`config.mk`:
```
export PLATFORM = asap7
export DESIGN_NAME = cp0_commit
export DESIGN_NICKNAME = d
export VERILOG_FILES = /design/src/rtl/cp0_commit_pkg.sv /design/src/rtl/cp0_commit.sv
export SDC_FILE = /design/constraint.sdc
export NUM_CORES = 1
export LEC_CHECK = 0
export ABC_AREA = 0
export BUFFER_PORTS_ARGS = -buffer_cell BUFx2_ASAP7_75t_R
export CORE_ASPECT_RATIO = 0.9
export CORE_UTILIZATION = 35
export CORNER = TC
export DETAILED_ROUTE_END_ITERATION = 10
export GPL_TIMING_DRIVEN = 1
export SYNTH_ARGS = -nofsm -noshare
export SYNTH_HDL_FRONTEND = slang
export SYNTH_SLANG_ARGS = --single-unit
```
`constraint.sdc`:
```
# times in ps, capacitances in fF
create_clock -name clk -period 608 [get_ports clk]
set_clock_uncertainty 15 [all_clocks]
set_input_delay 182.4 -clock clk [delete_from_list [all_inputs] [get_ports clk]]
set_output_delay 182.4 -clock clk [all_outputs]
set_load 2 [all_outputs]
```
`src/rtl/cp0_commit_pkg.sv`:
```
// Shared CP0 constants: exception codes, register numbers, SR/Cause field positions
// and the NORMAL/HANDLER pipeline state.
package cp0_commit_pkg;
    localparam logic [31:0] PRID    = 32'h0000_4850;
    localparam logic [31:0] EXC_VEC = 32'h0000_4180;

    localparam logic [4:0] EXC_INT  = 5'd0;
    localparam logic [4:0] EXC_ADEL = 5'd4;
    localparam logic [4:0] EXC_ADES = 5'd5;
    localparam logic [4:0] EXC_RI   = 5'd10;
    localparam logic [4:0] EXC_OV   = 5'd12;

    localparam logic [4:0] REG_BADVADDR = 5'd8;
    localparam logic [4:0] REG_SR       = 5'd12;
    localparam logic [4:0] REG_CAUSE    = 5'd13;
    localparam logic [4:0] REG_EPC      = 5'd14;
    localparam logic [4:0] REG_PRID     = 5'd15;

    localparam int SR_IE     = 0;
    localparam int SR_EXL    = 1;
    localparam int SR_IM_LO  = 10;
    localparam int CAUSE_BD  = 31;
    localparam int CAUSE_IP_LO  = 10;
    localparam int CAUSE_EXC_LO = 2;

    typedef enum logic {NORMAL = 1'b0, HANDLER = 1'b1} pstate_e;
endpackage

```
`src/rtl/cp0_commit.sv`:
```
// M-stage CP0 commit: take/eret decision plus SR, Cause, EPC, PRId storage and mfc0 mux.
// Optional BadVAddr register (reg 8) enabled by defining CP0_BADVADDR_EN.
module cp0_commit
    import cp0_commit_pkg::*;
(
    input  logic        clk,
    input  logic        reset_n,
    input  logic        valid_m,
    input  logic [31:0] pc_m,
    input  logic [4:0]  exccode_m,
    input  logic        bd_m,
    input  logic [31:0] ao_m,
    input  logic [5:0]  hwint,
    input  logic        we,
    input  logic        eret_m,
    input  logic [4:0]  addr,
    input  logic [31:0] din,
    output logic [31:0] dout,
    output logic        take,
    output logic [31:0] target,
    output logic [31:0] epc_out
);
    pstate_e     state_q, state_d;
    logic [5:0]  im_q, im_d;
    logic        ie_q, ie_d;
    logic        bd_q, bd_d;
    logic [5:0]  ip_q;
    logic [4:0]  exc_q, exc_d;
    logic [31:0] epc_q, epc_d;

    logic        exl, int_pend, exc_pend, do_eret, do_wr;
    logic [4:0]  code;

    // EXL is exactly the HANDLER state; it masks every new take.
    assign exl      = (state_q == HANDLER);
    assign int_pend = valid_m & (|(hwint & im_q)) & ie_q & ~exl;
    assign exc_pend = valid_m & (exccode_m != 5'd0) & ~exl;
    assign take     = int_pend | exc_pend;
    assign code     = int_pend ? EXC_INT : exccode_m;
    assign do_eret  = valid_m & eret_m & ~take;
    assign do_wr    = valid_m & we & ~take;
    assign target   = take ? EXC_VEC : (do_eret ? epc_q : 32'd0);
    assign epc_out  = epc_q;

    always_comb begin
        state_d = state_q;
        im_d    = im_q;
        ie_d    = ie_q;
        bd_d    = bd_q;
        exc_d   = exc_q;
        epc_d   = epc_q;
        if (take) begin
            state_d = HANDLER;
            bd_d    = bd_m;
            exc_d   = code;
            epc_d   = bd_m ? pc_m - 32'd4 : pc_m;
        end else begin
            if (do_wr && addr == REG_SR) begin
                im_d    = din[SR_IM_LO +: 6];
                ie_d    = din[SR_IE];
                state_d = din[SR_EXL] ? HANDLER : NORMAL;
            end
            if (do_wr && addr == REG_EPC)
                epc_d = {din[31:2], 2'b00};
            // eret applied after an SR write so a same-cycle eret always leaves EXL clear
            if (do_eret)
                state_d = NORMAL;
        end
    end

    always_ff @(posedge clk or negedge reset_n) begin
        if (!reset_n) begin
            state_q <= NORMAL;
            im_q    <= '0;
            ie_q    <= 1'b0;
            bd_q    <= 1'b0;
            ip_q    <= '0;
            exc_q   <= '0;
            epc_q   <= '0;
        end else begin
            state_q <= state_d;
            im_q    <= im_d;
            ie_q    <= ie_d;
            bd_q    <= bd_d;
            ip_q    <= hwint;
            exc_q   <= exc_d;
            epc_q   <= epc_d;
        end
    end

`ifdef CP0_BADVADDR_EN
    logic [31:0] badvaddr_q, badvaddr_d;

    always_comb begin
        badvaddr_d = badvaddr_q;
        if (take && (code == EXC_ADEL || code == EXC_ADES))
            badvaddr_d = ao_m;
    end

    always_ff @(posedge clk or negedge reset_n) begin
        if (!reset_n) badvaddr_q <= '0;
        else          badvaddr_q <= badvaddr_d;
    end
`else
    logic [31:0] badvaddr_q;
    logic        unused_ao;
    assign badvaddr_q = 32'd0;
    assign unused_ao  = ^ao_m;
`endif

    always_comb begin
        dout = 32'd0;
        case (addr)
            REG_BADVADDR: dout = badvaddr_q;
            REG_SR:       dout = {16'd0, im_q, 8'd0, exl, ie_q};
            REG_CAUSE:    dout = {bd_q, 15'd0, ip_q, 3'd0, exc_q, 2'd0};
            REG_EPC:      dout = epc_q;
            REG_PRID:     dout = PRID;
            default:      dout = 32'd0;
        endcase
    end
endmodule

```
==> results of run 1 <==
[cell type report]
cell class | instances | area (µm²)
clock buffer | 6 | 0.5832
clock inverter | 2 | 0.1895
fill | 991 | 94.20
inverter | 54 | 2.391
multi-input combinational | 335 | 35.95
sequential | 52 | 19.71
tap | 92 | 2.683
tie | 52 | 2.274
timing repair buffer | 194 | 14.38
[metal layers]
layer / up-vias / track usage, % / wire (µm)
M6: 2 / 0 / 0
M3: 418 / 16.56 / 767
M2: 2937 / 21.97 / 698
M7: - / 0 / 0
M4: 125 / 3.304 / 194
M5: 2 / 4.205 / 128
M1: 2056 / - / -
[path summary, 6_finish.rpt]
check | startpoint | end | slack, ps | cells past startpoint
worst min-delay path | im_q[0] | im_q[0] | 50 | 1
worst min register to register | im_q[0] | im_q[0] | 50 | 1
worst max-delay path | exccode_m[4] | target[20] | 8 | 7
min in group asynchronous | reset_n | epc_out[1] | 141 | 1
worst max register to register | exl | im_q[3] | 244 | 6
max in group asynchronous | reset_n | epc_out[3] | 378 | 1
[per-stage QoR]
| step | cell area, µm² | setup WS (ps) | power [µW] | hold WS, ps |
|---|---|---|---|---|
| finish | 78.16 | 8.164 | 456.4 | 50.09 |
| floorplan | 63.16 | 28.32 | 330.2 | 44.71 |
| CTS | 78.16 | 21.37 | 458.4 | 50.08 |
| global route | 78.16 | 6.367 | 474.1 | 52.96 |
| detailed placement | 77.39 | 21.38 | 406.5 | 51.13 |
| global placement | 77.39 | 24.34 | 404.8 | 48.67 |
[Yosys cell counts (all sizes together)]
master | instances | area [µm²]
AND2 | 16 | 1.458
AND3 | 2 | 0.1750
AND4 | 37 | 3.776
AND5 | 1 | 0.1166
AO21 | 29 | 2.537
AO22 | 3 | 0.3937
AO31 | 1 | 0.2333
AO32 | 2 | 0.2333
AOI21 | 16 | 1.866
AOI211 | 7 | 1.225
AOI22 | 5 | 0.7290
BUF | 35 | 2.829
DFFASRHQN | 52 | 19.71
INV | 54 | 2.391
NAND2 | 38 | 3.324
NAND3 | 1 | 0.2916
NOR2 | 50 | 4.374
OA21 | 10 | 1.021
OA211 | 3 | 0.3499
OA22 | 6 | 0.8748
OA31 | 1 | 0.2187
OAI21 | 14 | 1.633
OAI22 | 7 | 1.021
OR2 | 5 | 0.4374
OR3 | 15 | 1.312
OR4 | 27 | 2.756
OR5 | 15 | 1.750
TIEHI | 1 | 0.04374
XNOR2 | 5 | 0.8019
XOR2 | 19 | 3.047
[worst reg2reg max path: cells and delay by family (launching register included)]
family	cells	stage delay, ps
AND/OR/NAND/NOR	3	128
AO/OA/AOI/OAI	2	44
flip-flops	1	99
buffers and inverters	1	61
[registers in the layout (all words and copies together), names as in the netlist]
name / cells
ip_q: 6
bd_q: 1
ie_q: 1
exc_q: 5
exl: 1
im_q: 6
epc_out: 32
[cells by family after synthesis]
group | count (synthesis)
AO/OA/AOI/OAI | 104
flip-flops | 52
other | 1
buffers and inverters | 89
XOR/XNOR | 24
AND/OR/NAND/NOR | 207
[power by group through the flow]
stage / logic [µW] / registers [µW] / clock network [µW]
final: 216 / 187 / 53.9
after global routing: 227 / 190 / 57.2
after CTS: 217 / 187 / 54.1
after detailed placement: 216 / 190 / 0
after global placement: 215 / 190 / 0
after floorplan: 149 / 181 / 0
==> results_dict.tcl, run 1 <==
set metrics [dict create \
    outcome "complete, no violations" \
    maxSlewHeadroom_pct 21.19 \
    clockBufferDepth 2 \
    dp_hpwl_mm 1.405 \
    p_int_uw 263.8 \
    slew_viol_final 0 \
    ys_warn_count 1 \
    nets 812 \
    synth_comb_area_leader "simple AND/OR/NAND/NOR gates" \
    ant_nets 0 \
    crit_buf_inv 3 \
    path_clk_slew_ps 32 \
    arrival_ps 402 \
    numCtsBuffers 5 \
    avgSynthCellArea_um2 0.1277 \
    fmax_mhz 1667 \
    worstSetupStartpointType "input port" \
    drt_iter0_drc 150 \
    vias_per_cell 7.039 \
    chipWidth_um 15.91 \
    cts-hold-fix-buffers 0 \
    layout_common_cells "BUFx2, INVx1, DFFASRHQNx1, TIEHIx1, NOR2x1" \
    worst-endpoint-required_ps 411 \
    hold_violations 0 \
    syn_inst 477 \
    core-area_um2 172.4 \
    start_util_pct 35.35 \
    rsz0062_at_grt "false" \
    yosys.area_share.simple_pct 32.45 \
    cp_max_fo 22 \
    synth_compound_area_share_pct 20.24 \
    synth.cell_area_um2 60.93 \
    num_vias 5540 \
    grt_pass1_wl_mm 2.708 \
    wl_per_cell_um 2.272 \
    finalSetupViolations 0 \
    power.density_nw_per_um2 5839 \
    dieArea_um2 230.9 \
    antenna_cells 0 \
    gp_congestion 0.5911 \
    rows 46 \
    placed_cells 779 \
    pin_count 215 \
    clk_latency_ps 61 \
    drive_gt1_share_pct 38.99 \
    hp-class "reg -> reg" \
    first_pass_iters 3 \
    die_h_um 14.52 \
    io_buffers 182 \
    fin_crit_sh_pct 98.66 \
    worst_slew_pin_slew_ps 252.2 \
    comb_power_share_pct 47.2 \
    grtUsageTotal_pct 9.332 \
    maxCapViolCount 0 \
    synth_xor_area_share_pct 6.317 \
    cts-resized-gates 0 \
    path_cells "BUFx2, OR5x1, AND3x1, OR3x1, BUFx6f, NOR2x1, BUFx2" \
    peakVddDrop_mv 1.305 \
    clkPwrFrac_pct 11.8 \
    fin_crit_ps 599.8 \
    post-cts-setup-buffer-count 0 \
    seq_power_share_pct 41.0 \
    clock_sinks 52 \
    crit_top_cell "BUFx2" \
    first_global_vias 5118 \
    tns_ps 0 \
    final_cells 787 \
    final_common_cell "BUFx2" \
    power.switching_uw 192.5 \
    ys_seq_area_share_pct 32.35 \
    clock-root-buffer "BUFx4" \
    slowest_delay_ps 52 \
    endpoint_kind "primary output" \
    synth_cell_types 35 \
    grt_max_degree 55 \
    critPathKind "in -> out" \
    tritoncts "built" \
    cp_slowest_cell "OR5x1" \
    power.static_leakage_uw 0.05818 \
    syn_to_final_growth_pct 28.28 \
    ys_seq_elements 52 \
    drcViolationCount 0 \
    synthAdderAreaFrac_pct 0 \
    wl_mm 1.788 \
    htreeDepth 2 \
    grt-ovfl-total 0 \
    switching_share_pct 42.17 \
    critical_path.top_delay_family "simple AND/OR/NAND/NOR gates" \
    fin_util_pct 45.35 \
]
No activity file was read; power rests on OpenSTA's default activity.
==> inputs of run 2 (changes only) <==
- RECOVER_POWER: unset -> 100
==> run 2 against run 1 <==
  * Sequential cell count stayed put
  * Routed wire length is 0.11% higher
  * Sequential share of layout area is 0.052 points higher
  * Critical path depth stayed put
  * Cell count stayed put
  * Global-route usage stayed put
  * Clock-buffer cell count stayed put
==> results_dict.tcl, run 2 (synthesized netlist as in run 1, its figures left out) <==
set metrics [dict create \
    slew_viol_final 0 \
    maxCapViolCount 0 \
    die_h_um 14.52 \
    vias_per_cell 7.043 \
    cp_slowest_cell "OR5x1" \
    start_util_pct 35.35 \
    htreeDepth 2 \
    power.density_nw_per_um2 5845 \
    worst-endpoint-required_ps 411 \
    gp_congestion 0.5911 \
    crit_buf_inv 3 \
    total_power_uw 455.9 \
    cp_max_fo 22 \
    layout_common_cells "BUFx2, INVx1, DFFASRHQNx1, TIEHIx1, NOR2x1" \
    grt_pass1_wl_mm 2.708 \
    dp_slack_ps 21.38 \
    r2r_slack_ps 214 \
    post-cts-setup-buffer-count 0 \
    finalSetupViolations 0 \
    critPathCapture "target[20]" \
    fmax_mhz 1676 \
    rr_worst_depth 7 \
    setup_ws_ps 11.46 \
    peakVddDrop_mv 1.309 \
    clock-root-buffer "BUFx4" \
    hold_violations 0 \
    hold_start "im_q[0]" \
    ant_nets 0 \
    io_buffers 182 \
    fin_crit_ps 596.5 \
    dieArea_um2 230.9 \
    setup.worst_path.start "exccode_m[4]" \
    nets 812 \
    pin_count 215 \
    syn_to_final_growth_pct 28.02 \
    cts-hold-fix-buffers 0 \
    critPathKind "in -> out" \
    critical_path.top_delay_family "simple AND/OR/NAND/NOR gates" \
    dp_hpwl_mm 1.405 \
    num_vias 5543 \
    grt-ovfl-total 0 \
    chipWidth_um 15.91 \
    rows 46 \
    tns_ps 0 \
    path_cells "BUFx2, OR5x1, AND3x1, OR3x1, BUFx6f, NOR2x1, BUFx2" \
    path_clk_slew_ps 31 \
    fin_crit_sh_pct 98.12 \
    antenna_cells 0 \
    cts-resized-gates 0 \
    clockBufferDepth 2 \
    drt_iter0_drc 156 \
    first_pass_iters 3 \
    wl_mm 1.790 \
    slowest_delay_ps 51 \
    crit_top_cell "BUFx2" \
    core-area_um2 172.4 \
    hp-class "reg -> reg" \
    final_common_cell "BUFx2" \
    worstSetupStartpointType "input port" \
    endpoint_kind "primary output" \
    r2r-start "exl" \
    largest_reg_flops 32 \
    clk_latency_ps 61 \
    maxSlewHeadroom_pct 21.55 \
    arrival_ps 399 \
    grtUsageTotal_pct 9.332 \
    numCtsBuffers 5 \
    drcViolationCount 0 \
    wl_per_cell_um 2.274 \
    clock_sinks 52 \
    grt_max_degree 55 \
    drive_gt1_share_pct 38.85 \
    tritoncts "built" \
    outcome "complete, no violations" \
    r2r-end "epc_out[31]" \
    cp.depth 7 \
    power.static_leakage_uw 0.05771 \
    worst_slew_pin_slew_ps 251.0 \
    first_global_vias 5118 \
    rsz0062_at_grt "false" \
]
## run 2: metrics by stage
step                cell area (µm²)  util, %  hold slack [ps]  instances
CTS                           78.16    45.35            50.08        787
global route                  78.00    45.25            52.96        787
floorplan                     63.16        -            44.71        528
finish                        78.00    45.25            50.04        787
detailed placement            77.39    44.90            51.13        779
global placement              77.39    44.90            48.67        779
## run 2: worst min path at each step
stage	slack, ps	depth (start not counted)	endpoint
6_report	50	1	im_q[0]
5_1_grt	53	1	im_q[0]
4_1_cts	50	1	im_q[0]
3_5_place_dp	51	1	im_q[0]
3_3_place_gp	49	1	im_q[0]
2_1_floorplan	45	1	im_q[0]
## run 2: report_power, final
group          internal, µW  switching (µW)  total (µW)
registers               144            43.5         187
clock network          18.5            35.4        53.9
logic                   101             114         215
## run 2: final cells by class
class / instances / area [µm²]
multi-input combinational: 335 / 35.90
timing repair buffer: 194 / 14.29
tap: 92 / 2.683
inverter: 54 / 2.377
clock inverter: 2 / 0.1895
tie: 52 / 2.274
sequential: 52 / 19.71
clock buffer: 6 / 0.5832
fill: 993 / 94.36
## run 2: metal layers
layer  vias to the layer above  GRT usage (%)  wire (µm)
M1                        2056              -          -
M2                        2953          21.97        699
M3                         407          16.56        767
M4                         123          3.304        193
M5                           2          4.205        129
M6                           2              0          0
M7                           -              0          0
==> inputs of run 3 (changes only) <==
- CORE_ASPECT_RATIO: 0.9 -> unset
==> run 3 against run 2 <==
  * Sequential power about the same
  * Worst hold slack lost 3.5 ps
  * Setup slack better by 3.1 ps
  * Largest power group unchanged
==> results_dict.tcl, run 3 (synthesized netlist as in run 1, its figures left out) <==
set metrics [dict create \
    drt_iter0_drc 114 \
    cp_max_fo 18 \
    seq_power_share_pct 41.4 \
    clockBufferDepth 2 \
    maxSlewHeadroom_pct 20.68 \
    io_buffers 182 \
    hold_violations 0 \
    worst_slew_pin_slew_ps 253.8 \
    wl_per_cell_um 2.316 \
    grt_pass1_wl_mm 2.742 \
    dp_hpwl_mm 1.425 \
    multi_input_area_um2 35.90 \
    postLayoutCellArea_um2 78.09 \
    vias_per_cell 6.957 \
    seqCellArea_um2 19.71 \
    power.switching_uw 189.5 \
    fmax_mhz 1685 \
    drive_gt1_share_pct 38.85 \
    ant_nets 0 \
    clkPwrFrac_pct 10.9 \
    first_global_vias 5130 \
    chipWidth_um 15.19 \
    cts-resized-gates 0 \
    final_common_cell "BUFx2" \
    rsz0062_at_grt "false" \
    power.static_leakage_uw 0.05769 \
    start_util_pct 35.83 \
    critPathKind "in -> out" \
    die_h_um 15.19 \
    grt_max_degree 55 \
    path_clk_slew_ps 27 \
    tns_ps 0 \
    outcome "complete, no violations" \
    antenna_cells 0 \
    syn_to_final_growth_pct 28.16 \
    tritoncts "built" \
    gp_congestion 0.5711 \
    first_pass_iters 3 \
    peakVddDrop_mv 1.756 \
    numCtsBuffers 5 \
    power.density_nw_per_um2 5777 \
    fin_crit_sh_pct 97.61 \
    worstSetupStartpointType "input port" \
    clock-root-buffer "BUFx4" \
    fin_crit_ps 593.5 \
    switching_share_pct 42.02 \
    comb_power_share_pct 47.7 \
    endpoint_kind "primary output" \
    wl_m2_um 676 \
    maxCapViolCount 0 \
    num_vias 5503 \
    largest_reg_flops 32 \
    routed.top_layer "M5" \
    dr_wl_m4_um 175 \
    arrival_ps 396 \
    pin_count 215 \
    clk_latency_ps 60 \
    drcViolationCount 0 \
    hp-class "reg -> reg" \
    layout_common_cells "BUFx2, INVx1, DFFASRHQNx1, TIEHIx1, NOR2x1" \
    dieArea_um2 230.9 \
    clock_sinks 52 \
    dpl-instance-area_um2 77.59 \
    fillers 972 \
    nets 813 \
    post-cts-setup-buffer-count 0 \
    cts-hold-fix-buffers 0 \
    m3WireLength_um 866 \
    grtUsageTotal_pct 9.354 \
    worst-endpoint-required_ps 411 \
    htreeDepth 2 \
    finalSetupViolations 0 \
    core-area_um2 170.1 \
    wl_mm 1.832 \
    grt-ovfl-total 0 \
    rows 48 \
    slew_viol_final 0 \
    p_int_uw 261.5 \
]
## run 3: cell count changes in the layout (fill, tap and decap cells not counted)
cell and delta:
BUFx2 -1, BUFx3 +1, INVx3 +1, INVx6 -1
## run 3: stage by stage
stage	hold WS [ps]	std cells	setup slack (ps)	total power, µW	util (%)
6_report	46.49	791	14.51	451.1	45.92
5_1_grt	49.50	791	6.881	469.5	45.92
4_1_cts	46.63	791	18.53	454.8	46.01
3_5_place_dp	47.51	784	18.53	406.5	45.63
3_3_place_gp	47.53	784	20.18	405.0	45.63
2_1_floorplan	44.71	528	28.32	330.2	-
## run 3: power groups by stage
| stage | registers (µW) | clock network (µW) | logic [µW] |
|---|---|---|---|
| floorplan | 181 | 0 | 149 |
| global placement | 190 | 0 | 215 |
| detailed placement | 190 | 0 | 216 |
| CTS | 187 | 50.5 | 217 |
| global route | 190 | 52.8 | 227 |
| finish | 187 | 49.1 | 215 |
## run 3: cell type report
cell class | count | share of cell area [%]
Sequential cell | 52 | 25.24
Clock buffer | 5 | 0.6535
Timing Repair Buffer | 195 | 18.41
Clock inverter | 2 | 0.1867
Tap cell | 96 | 3.585
Tie cell | 52 | 2.913
Multi-Input combinational cell | 335 | 45.97
Inverter | 54 | 3.043
## run 3: final timing paths
path	from	endpoint	slack [ps]	cells after the start
hold / removal	im_q[0]	im_q[0]	46	1
hold reg to reg	im_q[0]	im_q[0]	46	1
setup / recovery	addr[1]	dout[30]	15	6
max in group asynchronous	reset_n	ip_q[3]	375	1
setup reg to reg	exl	epc_out[4]	208	7
min in group asynchronous	reset_n	epc_out[9]	146	1
## run 3: critical path, cell delays in order
cell and delay (ps):
BUFx2 19, INVx1 21, OR4x1 54, BUFx2 61, NOR2x1 25, BUFx2 27
## run 3: metal layers
layer	track usage, %	vias up
M2	21.16	2923
M6	0	0
M5	3.485	0
M7	0	-
M1	-	2057
M4	2.611	131
M3	18.41	392
